File: config.mk
export PLATFORM = asap7
export DESIGN_NAME = flow_queue_bank_flat
export DESIGN_NICKNAME = d
export VERILOG_FILES = /design/src/rtl/flow_queue_bank_pkg.sv /design/src/rtl/flow_queue_bank_if.sv /design/src/rtl/flow_queue_bank_fifo.sv /design/src/rtl/flow_queue_bank.sv /design/src/flat_wrapper.sv
export SDC_FILE = /design/constraint.sdc
export NUM_CORES = 1
export LEC_CHECK = 0
export BUFFER_PORTS_ARGS = -buffer_cell BUFx2_ASAP7_75t_R
export CORE_MARGIN = 1.5
export CORE_UTILIZATION = 35
export CORNER = BC
export CTS_CLUSTER_DIAMETER = 15
export DETAILED_ROUTE_END_ITERATION = 12
export PLACE_DENSITY = 0.64
export SYNTH_ARGS = -nofsm -noshare
export SYNTH_HDL_FRONTEND = slang
export SYNTH_SLANG_ARGS = --single-unit
File: constraint.sdc
# times in ps, capacitances in fF
create_clock -name clk -period 700 [get_ports clk]
set_input_delay 70 -clock clk [delete_from_list [all_inputs] [get_ports clk]]
set_output_delay 70 -clock clk [all_outputs]
set_load 2 [all_outputs]
File: src/rtl/flow_queue_bank_pkg.sv
// Shared defaults and helpers for the per-flow queue bank ahead of the DWRR arbiter.
package qbank_pkg;
  localparam int NUM_REQS_D = 4;
  localparam int DWID_D     = 8;
  localparam int DEPTH_D    = 4;
  localparam int PTRW_D     = $clog2(DEPTH_D);
  localparam int CNT_W_D    = PTRW_D + 1;
  localparam int CNTWID_D   = $clog2(NUM_REQS_D);
  localparam int VEC_MAX    = 32;

  // True when at most one bit is set; callers zero-extend narrower vectors.
  function automatic logic onehot0(input logic [VEC_MAX-1:0] vec);
    return (vec & (vec - VEC_MAX'(1))) == '0;
  endfunction
endpackage

File: src/rtl/flow_queue_bank_if.sv
// Ingress, arbiter and egress bundle for flow_queue_bank.
interface flow_queue_bank_if import qbank_pkg::*; #(
  parameter int NUM_REQS = NUM_REQS_D,
  parameter int DWID     = DWID_D,
  parameter int CNTWID   = CNTWID_D
);
  logic                in_valid;
  logic [CNTWID-1:0]   in_flow;
  logic [DWID-1:0]     in_data;
  logic                in_ready;
  logic [NUM_REQS-1:0] reqs;
  logic [NUM_REQS-1:0] gnt;
  logic                out_valid;
  logic [CNTWID-1:0]   out_flow;
  logic [DWID-1:0]     out_data;
  logic                gnt_err;

  modport slave  (input  in_valid, in_flow, in_data, gnt,
                  output in_ready, reqs, out_valid, out_flow, out_data, gnt_err);
  modport master (output in_valid, in_flow, in_data, gnt,
                  input  in_ready, reqs, out_valid, out_flow, out_data, gnt_err);
endinterface

File: src/rtl/flow_queue_bank_fifo.sv
// One circular FIFO per flow; storage is not reset, only pointers and count.
module flow_fifo #(
  parameter int DWID  = 8,
  parameter int DEPTH = 4,
  parameter int PTRW  = $clog2(DEPTH)
)(
  input  logic            clk,
  input  logic            rst,
  input  logic            push,
  input  logic            pop,
  input  logic [DWID-1:0] din,
  output logic [DWID-1:0] dout,
  output logic            empty,
  output logic            full
);
  logic [DWID-1:0] mem [DEPTH];
  logic [PTRW-1:0] wr_ptr, rd_ptr;
  logic [PTRW:0]   count;
  logic            do_push, do_pop;

  assign empty   = (count == '0);
  assign full    = (count == (PTRW+1)'(DEPTH));
  assign do_push = push & ~full;
  assign do_pop  = pop & ~empty;
  assign dout    = mem[rd_ptr];

  always_ff @(posedge clk)
    if (do_push) mem[wr_ptr] <= din;

  always_ff @(posedge clk or negedge rst) begin
    if (!rst) begin
      wr_ptr <= '0;
      rd_ptr <= '0;
      count  <= '0;
    end else begin
      if (do_push) wr_ptr <= wr_ptr + PTRW'(1);
      if (do_pop)  rd_ptr <= rd_ptr + PTRW'(1);
      case ({do_push, do_pop})
        2'b10:   count <= count + (PTRW+1)'(1);
        2'b01:   count <= count - (PTRW+1)'(1);
        default: count <= count;
      endcase
    end
  end
endmodule

File: src/rtl/flow_queue_bank.sv
// Per-flow packet buffering in front of the DWRR arbiter: push by in_flow, pop by one-hot gnt.
module flow_queue_bank import qbank_pkg::*; #(
  parameter int NUM_REQS = NUM_REQS_D,
  parameter int DWID     = DWID_D,
  parameter int DEPTH    = DEPTH_D,
  parameter int PTRW     = $clog2(DEPTH),
  parameter int CNTWID   = $clog2(NUM_REQS)
)(
  input  logic               clk,
  input  logic               rst,
  flow_queue_bank_if.slave   bus
);
  logic [NUM_REQS-1:0]           push, pop, empty, full;
  logic [NUM_REQS-1:0][DWID-1:0] dout;
  logic                          gnt_bad;
  logic [CNTWID-1:0]             pop_idx;
  logic [DWID-1:0]               pop_data;
  logic                          out_valid_q, gnt_err_q;
  logic [CNTWID-1:0]             out_flow_q;
  logic [DWID-1:0]               out_data_q;

  assign bus.in_ready = ~full[bus.in_flow];
  assign bus.reqs     = ~empty;

  // A malformed grant pops nothing at all, even if one of its bits is legal.
  assign gnt_bad = !onehot0(VEC_MAX'(bus.gnt)) || (|(bus.gnt & empty));
  assign pop     = gnt_bad ? '0 : bus.gnt;

  always_comb begin
    pop_idx  = '0;
    pop_data = '0;
    for (int i = 0; i < NUM_REQS; i++)
      if (pop[i]) begin
        pop_idx  = CNTWID'(i);
        pop_data = dout[i];
      end
  end

  for (genvar gi = 0; gi < NUM_REQS; gi++) begin : g_q
    assign push[gi] = bus.in_valid & bus.in_ready & (bus.in_flow == CNTWID'(gi));
    flow_fifo #(.DWID(DWID), .DEPTH(DEPTH), .PTRW(PTRW)) u_fifo (
      .clk   (clk),
      .rst   (rst),
      .push  (push[gi]),
      .pop   (pop[gi]),
      .din   (bus.in_data),
      .dout  (dout[gi]),
      .empty (empty[gi]),
      .full  (full[gi])
    );
  end

  always_ff @(posedge clk or negedge rst) begin
    if (!rst) begin
      out_valid_q <= 1'b0;
      out_flow_q  <= '0;
      out_data_q  <= '0;
      gnt_err_q   <= 1'b0;
    end else begin
      out_valid_q <= |pop;
      if (|pop) begin
        out_flow_q <= pop_idx;
        out_data_q <= pop_data;
      end
      gnt_err_q <= gnt_err_q | gnt_bad;
    end
  end

  assign bus.out_valid = out_valid_q;
  assign bus.out_flow  = out_flow_q;
  assign bus.out_data  = out_data_q;
  assign bus.gnt_err   = gnt_err_q;
endmodule

File: src/flat_wrapper.sv
// flat-port wrapper written by rule: the top's interface ports become plain ports
module flow_queue_bank_flat import qbank_pkg::*;
#(
  parameter int NUM_REQS = NUM_REQS_D,
  parameter int DWID     = DWID_D,
  parameter int DEPTH    = DEPTH_D,
  parameter int PTRW     = $clog2(DEPTH),
  parameter int CNTWID   = $clog2(NUM_REQS)
)
  (clk, rst, bus_in_valid, bus_in_flow, bus_in_data, bus_gnt, bus_in_ready, bus_reqs, bus_out_valid, bus_out_flow, bus_out_data, bus_gnt_err);
  flow_queue_bank_if #(.NUM_REQS(NUM_REQS), .DWID(DWID), .CNTWID(CNTWID)) bus_i ();
  input  logic clk;
  input  logic rst;
  input wire logic [$bits(bus_i.in_valid)-1:0] bus_in_valid;
  input wire logic [$bits(bus_i.in_flow)-1:0] bus_in_flow;
  input wire logic [$bits(bus_i.in_data)-1:0] bus_in_data;
  input wire logic [$bits(bus_i.gnt)-1:0] bus_gnt;
  output wire logic [$bits(bus_i.in_ready)-1:0] bus_in_ready;
  output wire logic [$bits(bus_i.reqs)-1:0] bus_reqs;
  output wire logic [$bits(bus_i.out_valid)-1:0] bus_out_valid;
  output wire logic [$bits(bus_i.out_flow)-1:0] bus_out_flow;
  output wire logic [$bits(bus_i.out_data)-1:0] bus_out_data;
  output wire logic [$bits(bus_i.gnt_err)-1:0] bus_gnt_err;
  assign bus_i.in_valid = bus_in_valid;
  assign bus_i.in_flow = bus_in_flow;
  assign bus_i.in_data = bus_in_data;
  assign bus_i.gnt = bus_gnt;
  assign bus_in_ready = bus_i.in_ready;
  assign bus_reqs = bus_i.reqs;
  assign bus_out_valid = bus_i.out_valid;
  assign bus_out_flow = bus_i.out_flow;
  assign bus_out_data = bus_i.out_data;
  assign bus_gnt_err = bus_i.gnt_err;
  flow_queue_bank #(.NUM_REQS(NUM_REQS), .DWID(DWID), .DEPTH(DEPTH), .PTRW(PTRW), .CNTWID(CNTWID)) u_core (.clk(clk), .rst(rst), .bus(bus_i));
endmodule
Word level (Yosys, flattened, before mapping)

Memory sizes are Yosys's and may differ from the RTL's.
Cells that the tools add are included.

$add $sub $neg: 17
Magnitude comparators: 1
Eq/ne operators: 15
Muxes and demuxes: 22
Bitwise gates (word level): 26
Reductions and logical operators: 14

Operator list:

| operator                                                               | count |
|---|---|
| 4-bit by 32-bit bitwise AND with 32-bit output                         | 1 |
| 32-bit zero test                                                       | 1 |
| 8-bit 2-to-1 mux                                                       | 4 |
| 3-bit one-hot mux with 2 select lines                                  | 4 |
| 2-bit by 1-bit adder with 2-bit output (second input constant)         | 8 |
| 1-bit bitwise AND                                                      | 13 |
| 3-bit by 1-bit adder with 3-bit output (second input constant)         | 4 |
| 2-bit equality test (second input constant)                            | 6 |
| 3-bit equality test (second input constant)                            | 4 |
| 3-bit zero test                                                        | 4 |
| 3-bit by 1-bit subtractor with 3-bit output (second input constant)    | 4 |
| 2-bit by 1-bit equality test with 1-bit output (second input constant) | 5 |
| 1-bit 2-to-1 mux                                                       | 10 |
| 1-bit inverter                                                         | 9 |
| 2-bit nonzero test                                                     | 4 |
| 4-bit OR reduction                                                     | 2 |
| 4-bit by 1-bit subtractor with 5-bit output (second input constant)    | 1 |
| 4-bit bitwise AND                                                      | 1 |
| 2-bit 2-to-1 mux                                                       | 2 |
| 4-bit 2-to-1 mux                                                       | 1 |
| 4-bit inverter                                                         | 1 |
| 2-bit by 3-bit < comparator with 1-bit output (second input constant)  | 1 |
| 1-bit binary-select mux with 2-bit select                              | 1 |
| 2-bit zero test                                                        | 1 |
| 3 further kinds                                                        | 3 |

Flip-flop bits (word level): 40
Memory bits (writable): 128
Input port bits: 17
Output and inout port bits: 17
Word-level logic and storage cells: 115
Memories: 4

Memories:

| memory                   | depth | bits a word | rd ports | clocked after memory_dff | write ports | line                       | RTL |
|---|---|---|---|---|---|---|---|
| u_core.g_q[0].u_fifo.mem | 4     | 8           | 1        | 0                        | 1           | flow_queue_bank_fifo.sv:16 | `logic [DWID-1:0] mem [DEPTH];` |
| u_core.g_q[1].u_fifo.mem | 4     | 8           | 1        | 0                        | 1           | flow_queue_bank_fifo.sv:16 |  |
| u_core.g_q[2].u_fifo.mem | 4     | 8           | 1        | 0                        | 1           | flow_queue_bank_fifo.sv:16 |  |
| u_core.g_q[3].u_fifo.mem | 4     | 8           | 1        | 0                        | 1           | flow_queue_bank_fifo.sv:16 |  |

Depth between registers and ports, before layout

Gate-level depths: netlist of the first run.

Word-level depth: 10
Depth in mapped cells: 10
Gate-level depth less buffers: 6

Hierarchy

From an unflattened synthesis of the first run, not the netlist that was laid out.

Cell total of the unflattened synthesis: 962
Area, all modules: 126.554 um^2

By module, submodules not included:

| module          | instances | cells an instance | area each (um^2) | sequential area each (um^2) |
|---|---|---|---|---|
| flow_fifo       | 4         | 210               | 27.789           | 11.985 |
| flow_queue_bank | 1         | 122               | 15.396           | 4.549 |

Least setup slack after synthesis of the first run

No wires, ideal clock.

Path type: in2reg
Start: input port bus_in_flow[0]
End: memory u_core.g_q[1].u_fifo.mem[3][2]
Library setup time: 15.1 ps
Arrival time: 240.7 ps
Required time: 684.9 ps
Slack: 444.2 ps
Stages: 9
Path buffers: 3
Cells stage by stage: INVx1 OR5x1 AND4x1 BUFx2 AND3x1 BUFx2 BUFx2 NAND2x1 OA21x2

Word-level cells in the longest chain between the ends: 8
Elaborated cells on any way between the ends: 9
Those cells by class: 1 x eq/ne; 4 x mux; 4 x bitwise

Ends and longest elaborated chain:

| item                                       | line                       | RTL |
|---|---|---|
| from (decl)                                | flat_wrapper.sv:15         | `input wire logic [$bits(bus_i.in_flow)-1:0] bus_in_flow;` |
| 1-bit binary-select mux with 2-bit select  | flow_queue_bank.sv:22      | `assign bus.in_ready = ~full[bus.in_flow];` |
| 1-bit 2-to-1 mux (implied by the code)     | flow_queue_bank.sv:22      |  |
| 1-bit inverter                             | flow_queue_bank.sv:22      |  |
| 1-bit bitwise AND                          | flow_queue_bank.sv:40      | `assign push[gi] = bus.in_valid & bus.in_ready & (bus.in_flow == CNTWID'(gi));` |
| 1-bit bitwise AND (*)                      | flow_queue_bank.sv:40      |  |
| 1-bit bitwise AND (*)                      | flow_queue_bank_fifo.sv:23 | `assign do_push = push & ~full;` |
| 1-bit 2-to-1 mux (*)                       | flow_queue_bank_fifo.sv:28 | `if (do_push) mem[wr_ptr] <= din;` |
| 1-bit 2-to-1 mux (implied by the code) (*) | flow_queue_bank_fifo.sv:28 |  |
| to (decl)                                  | flow_queue_bank_fifo.sv:16 |  |

Every way passes the cells marked *; elsewhere a longest branch is shown, timed or not. The select of a mux whose other input is x is not followed.

Final worst setup path of the first run

Start: register u_core.g_q[3].u_fifo.count[0]
End: register u_core.out_data_q[5] (netlist: u_core.bus.out_data[5])

Word-level cells in the longest chain between the ends: 9
Elaborated cells on any way between the ends: 10
Those cells by class: 5 x mux; 1 x bitwise; 4 x reduce/logical

Ends and longest elaborated chain:

| item                           | line                       | RTL |
|---|---|---|
| from (decl)                    | flow_queue_bank_fifo.sv:18 | `logic [PTRW:0] count;` |
| from (signal assigned)         | flow_queue_bank_fifo.sv:39 | `2'b10: count <= count + (PTRW+1)'(1);` |
| from (signal assigned)         | flow_queue_bank_fifo.sv:40 | `2'b01: count <= count - (PTRW+1)'(1);` |
| from (signal assigned)         | flow_queue_bank_fifo.sv:41 | `default: count <= count;` |
| 3-bit zero test (*)            | flow_queue_bank_fifo.sv:21 | `assign empty = (count == '0);` |
| 4-bit bitwise AND (*)          | flow_queue_bank.sv:26      | `assign gnt_bad = !onehot0(VEC_MAX'(bus.gnt)) \|\| (\|(bus.gnt & empty));` |
| 4-bit OR reduction (*)         | flow_queue_bank.sv:26      |  |
| 1-bit logical OR (*)           | flow_queue_bank.sv:26      |  |
| 4-bit 2-to-1 mux (*)           | flow_queue_bank.sv:27      | `assign pop = gnt_bad ? '0 : bus.gnt;` |
| 8-bit 2-to-1 mux (4 in series) | flow_queue_bank.sv:33      | `if (pop[i]) begin` |
| to (signal assigned)           | flow_queue_bank.sv:63      | `out_data_q <= pop_data;` |
| to (decl)                      | flow_queue_bank.sv:20      | `logic [DWID-1:0] out_data_q;` |

Every way passes the cells marked *; elsewhere a longest branch is shown, timed or not.
A chain may end at the register's enable or synchronous reset.

==> flow_metrics.env, run 1 <==
export IMPL_syn_instance_count=900
export IMPL_vias=7218
export IMPL_p_sw_frac=0.325
export IMPL_power_leakage_uw=0.0714
export IMPL_max_freq_mhz=3430
export IMPL_grt_usage=0.0573
export IMPL_clockBufferDepth=2
export IMPL_rows=67
export IMPL_crit_arrival_ps=339
export IMPL_fin_worst_skew_ps=5.09
export IMPL_setup_tns_ps=0
export IMPL_crit_buf_inv=0
export IMPL_p_clk_frac=0.169
export IMPL_drive_gt1_frac=0.241
export IMPL_rsz0062_at_grt="no"
export IMPL_die_area_um2=452
export IMPL_dpl_cell_area_um2=119
export IMPL_grt_pass1_wl_um=3310
export IMPL_finalCriticalPeriod_ps=291
export IMPL_dp_hpwl_um=1470
export IMPL_antenna_left=0
export IMPL_ff2ff_setup_slack_ps=409
export IMPL_synth_distinct_cells=30
export IMPL_worst_path_max_delay_cell="DFFASRHQNx1"
export IMPL_crit_fanout=15
export IMPL_avgRoutedWirePerCell_um=2.01
export IMPL_crit_type="flop to flop"
export IMPL_gp_congestion=0.562
export IMPL_drc=0
export IMPL_area_growth_pct=6.90
export IMPL_endpoint_kind="flop"
export IMPL_insertion_delay_ps=65
export IMPL_stdcell_count=1069
export IMPL_portBuffers=33
export IMPL_worstMarginPinSlew_ps=215
export IMPL_comb_power_share=0.361
export IMPL_cts_root_buf="BUFx4"
export IMPL_cts_tree="built"
export IMPL_power_uw=1960
export IMPL_hp_class="primary input to async pin"
export IMPL_avgSynthCellArea_um2=0.130
export IMPL_startpoint_type="flop"
export IMPL_cts_buffers=17
export IMPL_pin_count=34
export IMPL_clk_pin_slew_ps=13
export IMPL_async_reset_ff_frac=0.238
export IMPL_die_h_um=21.3
export IMPL_coreArea_um2=329
export IMPL_relSlewSlack=0.329
export IMPL_power_density_nw_per_um2=15700
export IMPL_hold_violations=0
export IMPL_cts_num_sinks=168
export IMPL_nFillCells=1570
export IMPL_cts_setup_buffers=0
export IMPL_design_area_um2=125
export IMPL_dp_cells=1037
export IMPL_vias_per_cell=6.75
export IMPL_synth_cell_area_um2=117
export IMPL_setup_violations=0
export IMPL_routed_wl_um=2150
export IMPL_post_cts_resized=0
export IMPL_status="completed"
export IMPL_layout_nets=939
export IMPL_cap_violations=0
export IMPL_peakVddDrop_mv=3.33
export IMPL_intPower_uw=1320
export IMPL_diodes=0
export IMPL_cp_data_required_time_ps=748
export IMPL_cts_htree_levels=4
export IMPL_first_pass_iters=4
export IMPL_seqPwrFrac=0.470
export IMPL_cts_hold_buffers=0
export IMPL_critPathTopFamily="simple AND/OR/NAND/NOR gates"
export IMPL_synthFlopType="DFFHQNx1"
export IMPL_ys_warn_count=1
export IMPL_die_x_um=21.3
export IMPL_crit_chain="AND4x1 > AOI221x1 > AND3x1 > OR4x2 > NOR2x1 > OR5x2"
export IMPL_grt_max_degree=41
export IMPL_ys_seq_elements=168
export IMPL_grt_overflow_total=0
export IMPL_slew_violations=0
export IMPL_power_switching_uw=635
export IMPL_post_route_period_util=0.416
export IMPL_start_util=0.354
export IMPL_cpPeakStageDelay_ps=64
export IMPL_drtIter0Drc=167
export IMPL_grt_pass1_vias=6308
export IMPL_yosysSeqAreaShare=0.450
power groups by stage:
stage / sequential, uW / combinational (uW) / clock (uW)
after floorplan: 852 / 702 / 0
after global placement: 931 / 700 / 0
after detailed placement: 930 / 705 / 0
after CTS: 920 / 708 / 334
after global routing: 934 / 741 / 346
final: 918 / 706 / 331
per-stage QoR:
| stage | util | hold WS, ps | setup slack [ps] |
|---|---|---|---|
| floorplan | - | 44.4 | 444 |
| global placement | 0.363 | 45.3 | 397 |
| detailed placement | 0.363 | 45.7 | 394 |
| CTS | 0.379 | 29.6 | 412 |
| global route | 0.379 | 27.3 | 400 |
| finish | 0.379 | 24.4 | 409 |
cell usage in the layout (no fill, tap or decap), drive strengths merged, types with 2 or more instances in the layout:
cell type,instances
AND3,25
AND4,4
AO21,113
AOI21,4
BUF,58
DFFASRHQN,40
DFFHQN,128
INV,114
NAND2,92
NAND3,3
NOR2,125
OA21,53
OA211,69
OR2,3
OR3,21
OR4,5
OR5,9
TIEHI,40
XNOR2,22
XOR2,2
logic make-up (layout without fill, tap and decap cells):
family / count (synthesis) / count (layout) / share of synthesized area
and+or+nand+nor: 288 / 288 / 0.222
xor gates and xnor gates: 24 / 24 / 0.0330
other: 1 / 40 / 0.000375
DFF: 168 / 168 / 0.450
AOI/OAI and AO/OA: 242 / 242 / 0.208
buffers and inverters: 176 / 172 / 0.0853
adders and majority gates: 1 / 1 / 0.00112
layer usage:
metal | routed length, um | vias up | track usage | part of all wire
M1 | - | 2947 | - | -
M2 | 935 | 3976 | 0.136 | 0.44
M3 | 1030 | 263 | 0.113 | 0.48
M4 | 148 | 32 | 0.0177 | 0.069
M5 | 36 | 0 | 0.0128 | 0.017
M6 | 0 | 0 | 0 | 0
M7 | 0 | - | 0 | 0
flip-flops by register name (all words and copies together), names as in the netlist:
register                  cells
u_core.bus.out_data           8
u_core.g_q.u_fifo.rd_ptr      8
u_core.bus.gnt_err            1
u_core.g_q.u_fifo.count      12
u_core.g_q.u_fifo.mem       128
u_core.bus.out_valid          1
u_core.bus.out_flow           2
u_core.g_q.u_fifo.wr_ptr      8
path summary, 6_finish.rpt:
check	startpoint	end	cells past startpoint
min	rst	u_core.g_q[1].u_fifo.count[2]	1
min in group clk	bus_in_data[2]	u_core.g_q[3].u_fifo.mem[1][2]	2
max	u_core.g_q[3].u_fifo.count[0]	u_core.bus.out_data[5]	6
max reg2reg	u_core.g_q[3].u_fifo.count[0]	u_core.bus.out_data[5]	6
min reg2reg	u_core.g_q[2].u_fifo.mem[0][7]	u_core.g_q[2].u_fifo.mem[0][7]	2
max in group asynchronous	rst	u_core.g_q[1].u_fifo.wr_ptr[1]	1
final cells by class:
cell class              count  area (um^2)  share of cell area
tie cells                  40         1.75              0.0140
clock buffers              25         4.64              0.0372
inverters                 107         4.68              0.0375
flip-flops and latches    168         52.5               0.421
repair buffers             33         2.41              0.0193
well taps                 134         3.91              0.0313
multi-input cells         555         54.2               0.434
clock inverters             7        0.671             0.00538
Yosys cell counts, types with 7 or more instances:
| cell type | n | share of area |
|---|---|---|
| AND3x1 | 25 | 0.019 |
| AO21x1 | 113 | 0.085 |
| BUFx2 | 64 | 0.040 |
| DFFASRHQNx1 | 40 | 0.13 |
| DFFHQNx1 | 128 | 0.32 |
| INVx1 | 107 | 0.040 |
| NAND2x1 | 92 | 0.069 |
| NOR2x1 | 125 | 0.094 |
| OA211x2 | 69 | 0.069 |
| OA21x2 | 53 | 0.046 |
| OR3x1 | 20 | 0.015 |
| OR5x2 | 7 | 0.0079 |
| XNOR2x2 | 22 | 0.030 |
No activity file was read; power rests on OpenSTA's default activity.
==> run 2, diff against run 1 <==
==> constraint.sdc (replaced) <==
# times in ps, capacitances in fF
create_clock -name clk -period 275 [get_ports clk]
set_input_delay 27.5 -clock clk [delete_from_list [all_inputs] [get_ports clk]]
set_output_delay 27.5 -clock clk [all_outputs]
set_load 2 [all_outputs]
==> flow_metrics.env, run 2 (synthesized netlist as in run 1, its figures left out) <==
export IMPL_vias_per_cell=6.81
export IMPL_drtIter0Drc=179
export IMPL_slew_violations=0
export IMPL_nFillCells=1570
export IMPL_grt_pass1_vias=6532
export IMPL_power_leakage_uw=0.0744
export IMPL_crit_chain="AND4x1 > AOI221x1 > AND3x1 > OR4x2 > NOR2x1 > OR5x2"
export IMPL_cpPeakStageDelay_ps=61
export IMPL_cts_tree="built"
export IMPL_start_util=0.354
export IMPL_dp_hpwl_um=1520
export IMPL_relSlewSlack=0.543
export IMPL_vias=7516
export IMPL_cts_setup_buffers=0
export IMPL_die_h_um=21.3
export IMPL_cap_violations=0
export IMPL_peakVddDrop_mv=9.32
export IMPL_avgRoutedWirePerCell_um=2.03
export IMPL_fin_worst_skew_ps=4.40
export IMPL_clockBufferDepth=2
export IMPL_rows=67
export IMPL_cts_htree_levels=4
export IMPL_cp_data_required_time_ps=322
export IMPL_pin_count=34
export IMPL_die_x_um=21.3
export IMPL_antenna_left=0
export IMPL_grt_usage=0.0602
export IMPL_cts_root_buf="BUFx4"
export IMPL_worstMarginPinSlew_ps=146
export IMPL_endpoint_kind="flop"
export IMPL_coreArea_um2=329
export IMPL_final_cell_mix="DFFHQNx1 (128), NOR2x1 (125), AO21x1 (113)"
export IMPL_drc=0
export IMPL_rsz0062_at_grt="no"
export IMPL_portBuffers=33
export IMPL_largestRegisters="u_core.g_q.u_fifo.mem: 128 flops, u_core.g_q.u_fifo.count: 12 flops"
export IMPL_hp_class="primary input to async pin"
export IMPL_max_freq_mhz=3830
export IMPL_violations="negative hold slack"
export IMPL_dp_slack_ps=21.8
export IMPL_drive_gt1_frac=0.268
export IMPL_grt_pass1_wl_um=3470
export IMPL_routed_wl_um=2250
export IMPL_crit_arrival_ps=308
export IMPL_diodes=0
export IMPL_worst_path_max_delay_cell="DFFASRHQNx1"
export IMPL_first_pass_iters=4
export IMPL_status="complete, but fails checks"
export IMPL_area_growth_pct=9.65
export IMPL_setup_violations=0
export IMPL_largest_register_ffs=128
export IMPL_worst_hold_slack_ps=-0.674
export IMPL_utilization=0.389
export IMPL_layout_nets=974
export IMPL_final_common_cell="DFFHQNx1"
export IMPL_grt_max_degree=41
export IMPL_stdcell_count=1104
export IMPL_die_area_um2=452
export IMPL_cts_buffers=17
export IMPL_cts_num_sinks=168
export IMPL_dp_cells=1063
export IMPL_top_register="u_core.g_q.u_fifo.mem"
export IMPL_insertion_delay_ps=63
export IMPL_grt_overflow_total=0
export IMPL_crit_fanout=10
export IMPL_setup_tns_ps=0
export IMPL_post_cts_resized=0
export IMPL_power_density_nw_per_um2=39500
export IMPL_gp_congestion=0.569
export IMPL_clk_pin_slew_ps=13
export IMPL_hold_violations=2
export IMPL_finalCriticalPeriod_ps=261
export IMPL_fin_ws_ps=14.2
export IMPL_cts_hold_buffers=4
export IMPL_startpoint_type="flop"
export IMPL_post_route_period_util=0.948
export IMPL_crit_type="flop to flop"
[run 2: power breakdown]
| part | internal, uW | leakage, uW | switching [uW] |
|---|---|---|---|
| Sequential | 1770 | 0.0240 | 410 |
| Combinational | 1130 | 0.0452 | 864 |
| Clock | 508 | 0.00510 | 370 |
| Total | 3410 | 0.0744 | 1650 |
[run 2: cell type report]
type,instances,area [um^2],share of cell area
multi-input cells,555,54.2,0.424
tie cells,40,1.75,0.0137
repair buffers,68,5.39,0.0422
well taps,134,3.91,0.0305
clock inverters,7,0.642,0.00501
flip-flops and latches,168,52.5,0.410
clock buffers,25,4.88,0.0382
inverters,107,4.68,0.0366
[run 2: per-layer routing]
metal | GRT usage | vias to the layer above | wire length, um
M1 | - | 3017 | -
M2 | 0.148 | 4172 | 989
M3 | 0.117 | 293 | 1070
M4 | 0.0142 | 34 | 147
M5 | 0.0141 | 0 | 39
M6 | 0 | 0 | 0
M7 | 0 | - | 0
[run 2: path summary, 6_finish.rpt]
| kind | startpoint | to | slack [ps] | depth (start not counted) |
|---|---|---|---|---|
| max | u_core.g_q[3].u_fifo.count[0] | u_core.bus.out_data[1] | 14 | 6 |
| min | rst | u_core.g_q[0].u_fifo.count[1] | -0.7 | 2 |
| max reg2reg | u_core.g_q[3].u_fifo.count[0] | u_core.bus.out_data[1] | 14 | 6 |
| min reg2reg | u_core.g_q[2].u_fifo.mem[0][7] | u_core.g_q[2].u_fifo.mem[0][7] | 46 | 2 |
| max in group asynchronous | rst | u_core.bus.out_data[1] | 239 | 2 |
| min in group clk | bus_gnt[0] | u_core.g_q[0].u_fifo.count[0] | 4 | 3 |
[run 2: stage by stage]
stage / instance area (um^2) / total power, uW
2_1_floorplan: 118 / 3960
3_3_place_gp: 122 / 4190
3_5_place_dp: 122 / 4200
4_1_cts: 128 / 5070
5_1_grt: 128 / 5220
6_report: 128 / 5060
[run 2: worst max-delay path, delay by kind of cell (launching register included)]
kind,cells,cell delay (ps)
and+or+nand+nor,5,144
DFF,1,61
AOI/OAI and AO/OA,1,36
